## config.mk

```make
export PLATFORM = ihp-sg13g2
export DESIGN_NAME = ex_mem_stage
export DESIGN_NICKNAME = d
export VERILOG_FILES = /design/src/rtl/riscv_pkg.sv /design/src/rtl/alu64.sv /design/src/rtl/ex_mem_stage.sv
export SDC_FILE = /design/constraint.sdc
export NUM_CORES = 2
export LEC_CHECK = 0
export BUFFER_PORTS_ARGS = -buffer_cell sg13g2_buf_4
export CORE_MARGIN = 20
export CORE_UTILIZATION = 30
export CTS_CLUSTER_DIAMETER = 80
export CTS_CLUSTER_SIZE = 5
export DETAILED_ROUTE_END_ITERATION = 7
export GPL_TIMING_DRIVEN = 0
export PLACE_DENSITY = 0.56
export REMOVE_ABC_BUFFERS = 1
export SYNTH_ARGS = -nofsm -noshare
export SYNTH_HDL_FRONTEND = slang
export SYNTH_SLANG_ARGS = --single-unit
```

## constraint.sdc

```tcl
create_clock -name clk -period 5.96 [get_ports clk]
set_input_delay 1.192 -clock clk [delete_from_list [all_inputs] [get_ports clk]]
set_output_delay 1.192 -clock clk [all_outputs]
set_load 0.01 [all_outputs]
```

## src/rtl/riscv_pkg.sv

```systemverilog
// Shared RV64I pipeline definitions: ALU operations, ALUOp encodings,
// branch funct3 codes and forwarding-source selection.
package riscv_pkg;

   // ALU operations implemented by alu64
   typedef enum logic [2:0] {
      ALU_ADD = 3'd0,
      ALU_SUB = 3'd1,
      ALU_AND = 3'd2,
      ALU_OR  = 3'd3,
      ALU_XOR = 3'd4,
      ALU_SLL = 3'd5,
      ALU_SRL = 3'd6,
      ALU_SRA = 3'd7
   } alu_op_e;

   // ALUOp field coming from the decoder
   localparam logic [1:0] ALUOP_ADD    = 2'b00;
   localparam logic [1:0] ALUOP_BRANCH = 2'b01;
   localparam logic [1:0] ALUOP_FUNCT  = 2'b10;

   // Funct field is {funct7[5], funct3}
   localparam logic [3:0] FN_ADD = 4'b0000;
   localparam logic [3:0] FN_SUB = 4'b1000;
   localparam logic [3:0] FN_AND = 4'b0111;
   localparam logic [3:0] FN_OR  = 4'b0110;
   localparam logic [3:0] FN_XOR = 4'b0100;
   localparam logic [3:0] FN_SLL = 4'b0001;
   localparam logic [3:0] FN_SRL = 4'b0101;
   localparam logic [3:0] FN_SRA = 4'b1101;

   // Branch funct3 codes
   localparam logic [2:0] F3_BEQ  = 3'b000;
   localparam logic [2:0] F3_BNE  = 3'b001;
   localparam logic [2:0] F3_BLT  = 3'b100;
   localparam logic [2:0] F3_BGE  = 3'b101;
   localparam logic [2:0] F3_BLTU = 3'b110;
   localparam logic [2:0] F3_BGEU = 3'b111;

   // Where an EX operand comes from
   typedef enum logic [1:0] {
      FWD_NONE  = 2'd0,
      FWD_EXMEM = 2'd1,
      FWD_MEMWB = 2'd2
   } fwd_sel_e;

   // Map ALUOp/Funct to an ALU operation; anything unrecognised adds.
   function automatic alu_op_e alu_decode(input logic [1:0] alu_op, input logic [3:0] funct);
      alu_op_e op;
      op = ALU_ADD;
      case (alu_op)
         ALUOP_ADD:    op = ALU_ADD;
         ALUOP_BRANCH: op = ALU_SUB;
         ALUOP_FUNCT: begin
            case (funct)
               FN_ADD:  op = ALU_ADD;
               FN_SUB:  op = ALU_SUB;
               FN_AND:  op = ALU_AND;
               FN_OR:   op = ALU_OR;
               FN_XOR:  op = ALU_XOR;
               FN_SLL:  op = ALU_SLL;
               FN_SRL:  op = ALU_SRL;
               FN_SRA:  op = ALU_SRA;
               default: op = ALU_ADD;
            endcase
         end
         default: op = ALU_ADD;
      endcase
      return op;
   endfunction

endpackage

```

## src/rtl/alu64.sv

```systemverilog
// 64-bit combinational ALU; shifts use b[5:0], arithmetic wraps.
module alu64
   import riscv_pkg::*;
(
   input  alu_op_e     op,
   input  logic [63:0] a,
   input  logic [63:0] b,
   output logic [63:0] result
);

   logic [5:0] shamt_s;

   assign shamt_s = b[5:0];

   // Compute the selected operation
   always_comb begin
      result = 64'd0;
      case (op)
         ALU_ADD: result = a + b;
         ALU_SUB: result = a - b;
         ALU_AND: result = a & b;
         ALU_OR:  result = a | b;
         ALU_XOR: result = a ^ b;
         ALU_SLL: result = a << shamt_s;
         ALU_SRL: result = a >> shamt_s;
         ALU_SRA: result = $signed(a) >>> shamt_s;
         default: result = a + b;
      endcase
   end

endmodule

```

## src/rtl/ex_mem_stage.sv

```systemverilog
// Execute stage plus EX/MEM register: operand forwarding, ALU, branch
// resolution and registration of results and controls for MEM.
module ex_mem_stage
   import riscv_pkg::*;
(
   input  logic        clk,
   input  logic        reset,
   input  logic [63:0] PC_In,
   input  logic [63:0] ReadData1_in,
   input  logic [63:0] ReadData2_in,
   input  logic [63:0] imm_data_in,
   input  logic [4:0]  rs1_in,
   input  logic [4:0]  rs2_in,
   input  logic [4:0]  rd_in,
   input  logic [3:0]  Funct_in,
   input  logic [1:0]  ALUOp_in,
   input  logic [2:0]  f3_in,
   input  logic        MemtoReg_in,
   input  logic        RegWrite_in,
   input  logic        Branch_in,
   input  logic        MemWrite_in,
   input  logic        MemRead_in,
   input  logic        ALUSrc_in,
   input  logic        mem_wb_RegWrite,
   input  logic [4:0]  mem_wb_rd,
   input  logic [63:0] mem_wb_data,
   output logic [63:0] ALU_result_out,
   output logic [63:0] WriteData_out,
   output logic [4:0]  rd_out,
   output logic        MemtoReg_out,
   output logic        RegWrite_out,
   output logic        MemWrite_out,
   output logic        MemRead_out,
   output logic [63:0] branch_target_out,
   output logic        flush
);

   // EX/MEM pipeline registers
   logic [63:0] alu_result_q, alu_result_d;
   logic [63:0] write_data_q, write_data_d;
   logic [4:0]  rd_q, rd_d;
   logic        mem_to_reg_q, mem_to_reg_d;
   logic        reg_write_q, reg_write_d;
   logic        mem_write_q, mem_write_d;
   logic        mem_read_q, mem_read_d;
   logic [63:0] branch_target_q, branch_target_d;
   logic        flush_q, flush_d;

   // Execute-stage combinational signals
   fwd_sel_e    fwd_a_s, fwd_b_s;
   logic [63:0] op_a_s, op_b_fwd_s, alu_b_s, alu_res_s;
   logic        cond_s;
   alu_op_e     alu_op_s;

   // Pick operand sources; EX/MEM wins, but a load result is not yet
   // available there, and x0 is never forwarded.
   always_comb begin
      fwd_a_s = FWD_NONE;
      fwd_b_s = FWD_NONE;
      if (reg_write_q && (rd_q != 5'd0) && (rd_q == rs1_in) && !mem_read_q) begin
         fwd_a_s = FWD_EXMEM;
      end else if (mem_wb_RegWrite && (mem_wb_rd != 5'd0) && (mem_wb_rd == rs1_in)) begin
         fwd_a_s = FWD_MEMWB;
      end else begin
         fwd_a_s = FWD_NONE;
      end
      if (reg_write_q && (rd_q != 5'd0) && (rd_q == rs2_in) && !mem_read_q) begin
         fwd_b_s = FWD_EXMEM;
      end else if (mem_wb_RegWrite && (mem_wb_rd != 5'd0) && (mem_wb_rd == rs2_in)) begin
         fwd_b_s = FWD_MEMWB;
      end else begin
         fwd_b_s = FWD_NONE;
      end
   end

   // Operand muxes; the forwarded B value is also the store data
   always_comb begin
      op_a_s     = ReadData1_in;
      op_b_fwd_s = ReadData2_in;
      case (fwd_a_s)
         FWD_EXMEM: op_a_s = alu_result_q;
         FWD_MEMWB: op_a_s = mem_wb_data;
         default:   op_a_s = ReadData1_in;
      endcase
      case (fwd_b_s)
         FWD_EXMEM: op_b_fwd_s = alu_result_q;
         FWD_MEMWB: op_b_fwd_s = mem_wb_data;
         default:   op_b_fwd_s = ReadData2_in;
      endcase
      alu_b_s  = ALUSrc_in ? imm_data_in : op_b_fwd_s;
      alu_op_s = alu_decode(ALUOp_in, Funct_in);
   end

   alu64 u_alu (
      .op     (alu_op_s),
      .a      (op_a_s),
      .b      (alu_b_s),
      .result (alu_res_s)
   );

   // Branch condition on the forwarded register operands
   always_comb begin
      cond_s = 1'b0;
      case (f3_in)
         F3_BEQ:  cond_s = (op_a_s == op_b_fwd_s);
         F3_BNE:  cond_s = (op_a_s != op_b_fwd_s);
         F3_BLT:  cond_s = ($signed(op_a_s) <  $signed(op_b_fwd_s));
         F3_BGE:  cond_s = ($signed(op_a_s) >= $signed(op_b_fwd_s));
         F3_BLTU: cond_s = (op_a_s <  op_b_fwd_s);
         F3_BGEU: cond_s = (op_a_s >= op_b_fwd_s);
         default: cond_s = 1'b0;
      endcase
   end

   // Next register contents; a wrong-path instruction (flush high) keeps
   // its data but loses every side effect, including its own branch.
   always_comb begin
      alu_result_d    = alu_res_s;
      write_data_d    = op_b_fwd_s;
      rd_d            = rd_in;
      branch_target_d = PC_In + (imm_data_in << 1);
      if (flush_q) begin
         mem_to_reg_d = 1'b0;
         reg_write_d  = 1'b0;
         mem_write_d  = 1'b0;
         mem_read_d   = 1'b0;
         flush_d      = 1'b0;
      end else begin
         mem_to_reg_d = MemtoReg_in;
         reg_write_d  = RegWrite_in;
         mem_write_d  = MemWrite_in;
         mem_read_d   = MemRead_in;
         flush_d      = Branch_in && cond_s;
      end
   end

   // EX/MEM register with synchronous reset overriding everything
   always_ff @(posedge clk) begin
      if (reset) begin
         alu_result_q    <= 64'd0;
         write_data_q    <= 64'd0;
         rd_q            <= 5'd0;
         mem_to_reg_q    <= 1'b0;
         reg_write_q     <= 1'b0;
         mem_write_q     <= 1'b0;
         mem_read_q      <= 1'b0;
         branch_target_q <= 64'd0;
         flush_q         <= 1'b0;
      end else begin
         alu_result_q    <= alu_result_d;
         write_data_q    <= write_data_d;
         rd_q            <= rd_d;
         mem_to_reg_q    <= mem_to_reg_d;
         reg_write_q     <= reg_write_d;
         mem_write_q     <= mem_write_d;
         mem_read_q      <= mem_read_d;
         branch_target_q <= branch_target_d;
         flush_q         <= flush_d;
      end
   end

   assign ALU_result_out    = alu_result_q;
   assign WriteData_out     = write_data_q;
   assign rd_out            = rd_q;
   assign MemtoReg_out      = mem_to_reg_q;
   assign RegWrite_out      = reg_write_q;
   assign MemWrite_out      = mem_write_q;
   assign MemRead_out       = mem_read_q;
   assign branch_target_out = branch_target_q;
   assign flush             = flush_q;

endmodule

```

==> impl_metrics.csv <==
group,metric,value,unit
timing,max_freq,158,MHz
status,violations,"setup timing",
layout,antennaDiodeCount,0,
power,p_per_area,96.7,mW/mm^2
worst_hold_path,hp-class,"reg2reg",
setup_path,slowest_stage,"mux2_1",
setup_path,worstSetupStartpointType,"input port",
setup_path,cp_max_fo,8,
clock_network,path_clk_slew,20,ps
timing,setup_slack,-380,ps
floorplan,taps,0,
power,p_int,4910,uW
setup_path,critPathBufInv,34,
clock_network,root_buffer,"buf_16",
timing,setup_viol,12,
timing,grt_setup_unrepaired,"yes",
timing,slew_violations,0,
power,p_clk_frac,0.317,
setup_path,critPathKind,"in2reg",
floorplan,dieArea,0.247,mm^2
setup_path,crit_family,"buffers and inverters",
global_route,grtUsagemetal3,0.220,
floorplan,rows,120,
layout,nNetsFinal,6695,
synth,netlist_instances,5466,
global_route,grt-busiest-layer,"Metal2",
timing,period_minus_slack,6340,ps
power,netSwitchingPower,2480,uW
synth,yosysTopAreaCellShare,0.158,
timing,worst_pin_slew,901,ps
synth,synthMostInstantiatedCell,"nor2_1",
global_route,use_metal4,0.0124,
routing,via_per_inst,6.95,
clock_network,clkLatencyLatePin,320,ps
setup_path,crit_start,"mem_wb_rd[4]",
floorplan,initial_core_util,0.302,
synth,yosys_most_used_dff,"dfrbpq_1",
synth,avgSynthCellArea,11.5,um^2
global_route,globalRoutemetal2Util,0.297,
routing,avgRoutedWirePerCell,41.1,um
timing,hold_slack,388,ps
synth,synth_area,0.0626,mm^2
power,pwr-share-comb,0.393,
clock_network,clk_path_buf_depth,3,
power,peakVddDrop,5.81,mV
timing,fin_skew,11.1,ps
setup_path,reg2reg_from,"rd_out[4]",
synth,synthTopCellsByArea,"dfrbpq_1, a21oi_1, mux2_1",
global_route,grt_pass1_vias,41200,
placement,gp_congestion,0.583,
synth,synth_seq_cells,202,
global_route,grt_max_degree,9,
global_route,grt_pass1_wl,355000,um
synth,yosys.area.top_type,"dfrbpq_1",
timing,hold_violations,0,
routing,vias,44200,
power,leakagePower,8.54,uW
placement,hpwlAfterDp,220000,um
setup_path,endpoint_kind,"flip-flop",
routing,drtIter0Drc,4323,
clock_network,ctsHoldBuffers,0,
setup_path,cp.required,6150,ps
routing,wl,262000,um
routing,drc_errors,0,
floorplan,core_area,0.207,mm^2
status,outcome,"finished, violations left",
global_route,grt.total_usage,0.131,
floorplan,fp.dieW,497,um
power,seq_power_share,0.290,
setup_path,cp_data_arrival_time,6530,ps
synth,synth_cell_types,41,
setup_path,slowest_delay,230,ps
routing,drtPass1Iterations,5,
clock_network,cts_tree,"done",
layout,syn_to_final_growth,22.3,%
floorplan,ios,560,
timing,finalCritPeriodShare,1.06,
floorplan,die_h,497,um
clock_network,cts_max_level,3,
synth,synthTopCellsByCount,"nor2_1, a21oi_1, buf_1",
routing,ant_nets,0,
timing,relSlewSlack,0.641,
placement,io_buffers,559,
timing,drv_fanout,0,
run,drv_cap,0,
synth,ys_warn_count,1,
layout,drive_above_1_share,0.139,
placement,pre_cts_ws,-2910,ps
global_route,antenna_found_initial,4,
global_route,gr-total-overflow,0,
worst_hold_path,min-delay-start,"ALU_result_out[30]",
power,switching_share,0.335,
clock_network,cts_buffers,58,
synth,ys_seq_area_frac,0.158,
clock_network,cts_sinks,202,
setup_path,path_common_cell,"buf_1",
[cell type report]
type                            instances  area (um^2)
Clock buffer                           71         3090
Clock inverter                         21          122
Fill cell                           13900       131000
Inverter                              146          795
Multi-Input combinational cell       4328        45700
Sequential cell                       202         9900
Tie cell                              202         1470
Timing Repair Buffer                 1399        15500
[power groups by stage]
stage                     Combinational (uW)  Clock (uW)  Sequential (uW)
after floorplan                         1580           0             2160
final                                   2910        2350             2150
after global routing                    3110        2430             2160
after global placement                  2690           0             2160
after detailed placement                2670           0             2160
after CTS                               2770        2350             2150
[path summary, 6_finish.rpt]
check,endpoint,depth (start not counted),slack [ps]
setup / recovery,ALU_result_out[40],53,-380
hold / removal,WriteData_out[30],2,390
setup reg to reg,ALU_result_out[40],53,250
hold reg to reg,WriteData_out[30],2,390
[cell usage in the layout (no fill, tap or decap), drive strengths merged, types with 49 or more instances in the layout]
cell type	n
a21oi	648
nor4	49
nor3	93
nand4	75
a21o	162
and2	149
or2	64
buf	1470
a221oi	156
nand3	133
dfrbpq	202
nor2b	90
nand2	487
xor2	85
xnor2	247
mux2	299
tiehi	202
o21ai	549
nor2	700
inv	167
a22oi	131
nand2b	81
[cells by family (layout without fill, tap and decap cells)]
group                     after synthesis  in the layout  share of synthesized area
muxes                                 343            343                      0.113
AOI/OAI and AO/OA                    1646           1646                      0.266
and+or+nand+nor                      2007           2007                      0.268
xor gates and xnor gates              332            332                     0.0770
buffers and inverters                 935           1637                      0.118
DFF                                   202            202                      0.158
other                                   1            202                   0.000116
[layer usage]
metal / routed length (um) / vias to the layer above
Metal1: - / 20600
Metal2: 116000 / 20700
Metal3: 119000 / 2747
Metal4: 24400 / 231
Metal5: 2970 / -
[registers in the layout, indices dropped and copies added (netlist names)]
name,cells
MemWrite_out,1
WriteData_out,64
rd_out,5
ALU_result_out,64
MemtoReg_out,1
RegWrite_out,1
flush,1
MemRead_out,1
branch_target_out,64
[worst register-to-register path: cells and delay by family (launching register included)]
kind | cells | stage delay, ps
AOI/OAI and AO/OA | 12 | 1630
xor gates and xnor gates | 1 | 90
buffers and inverters | 34 | 2810
DFF | 1 | 230
and+or+nand+nor | 6 | 800
[what timing repair did]
| action | CTS | global route |
|---|---|---|
| gates resized for setup | 189 | 68 |
| setup endpoints to repair | 66 | 20 |
| setup buffers | 207 | 95 |
| pin swaps | 106 | 44 |
[stage by stage]
stage	total power (uW)	utilization	cell area, um^2	cells	TNS [ps]
2_1_floorplan	3750	-	57500	4878	-97180
5_1_grt	7710	0.370	76500	6369	-5980
6_report	7400	0.370	76500	6369	-2520
4_1_cts	7270	0.364	75400	6277	-170
3_3_place_gp	4850	0.317	65600	5437	-393860
3_5_place_dp	4830	0.336	69600	5991	-93710
(Power assumes the default switching activity.)
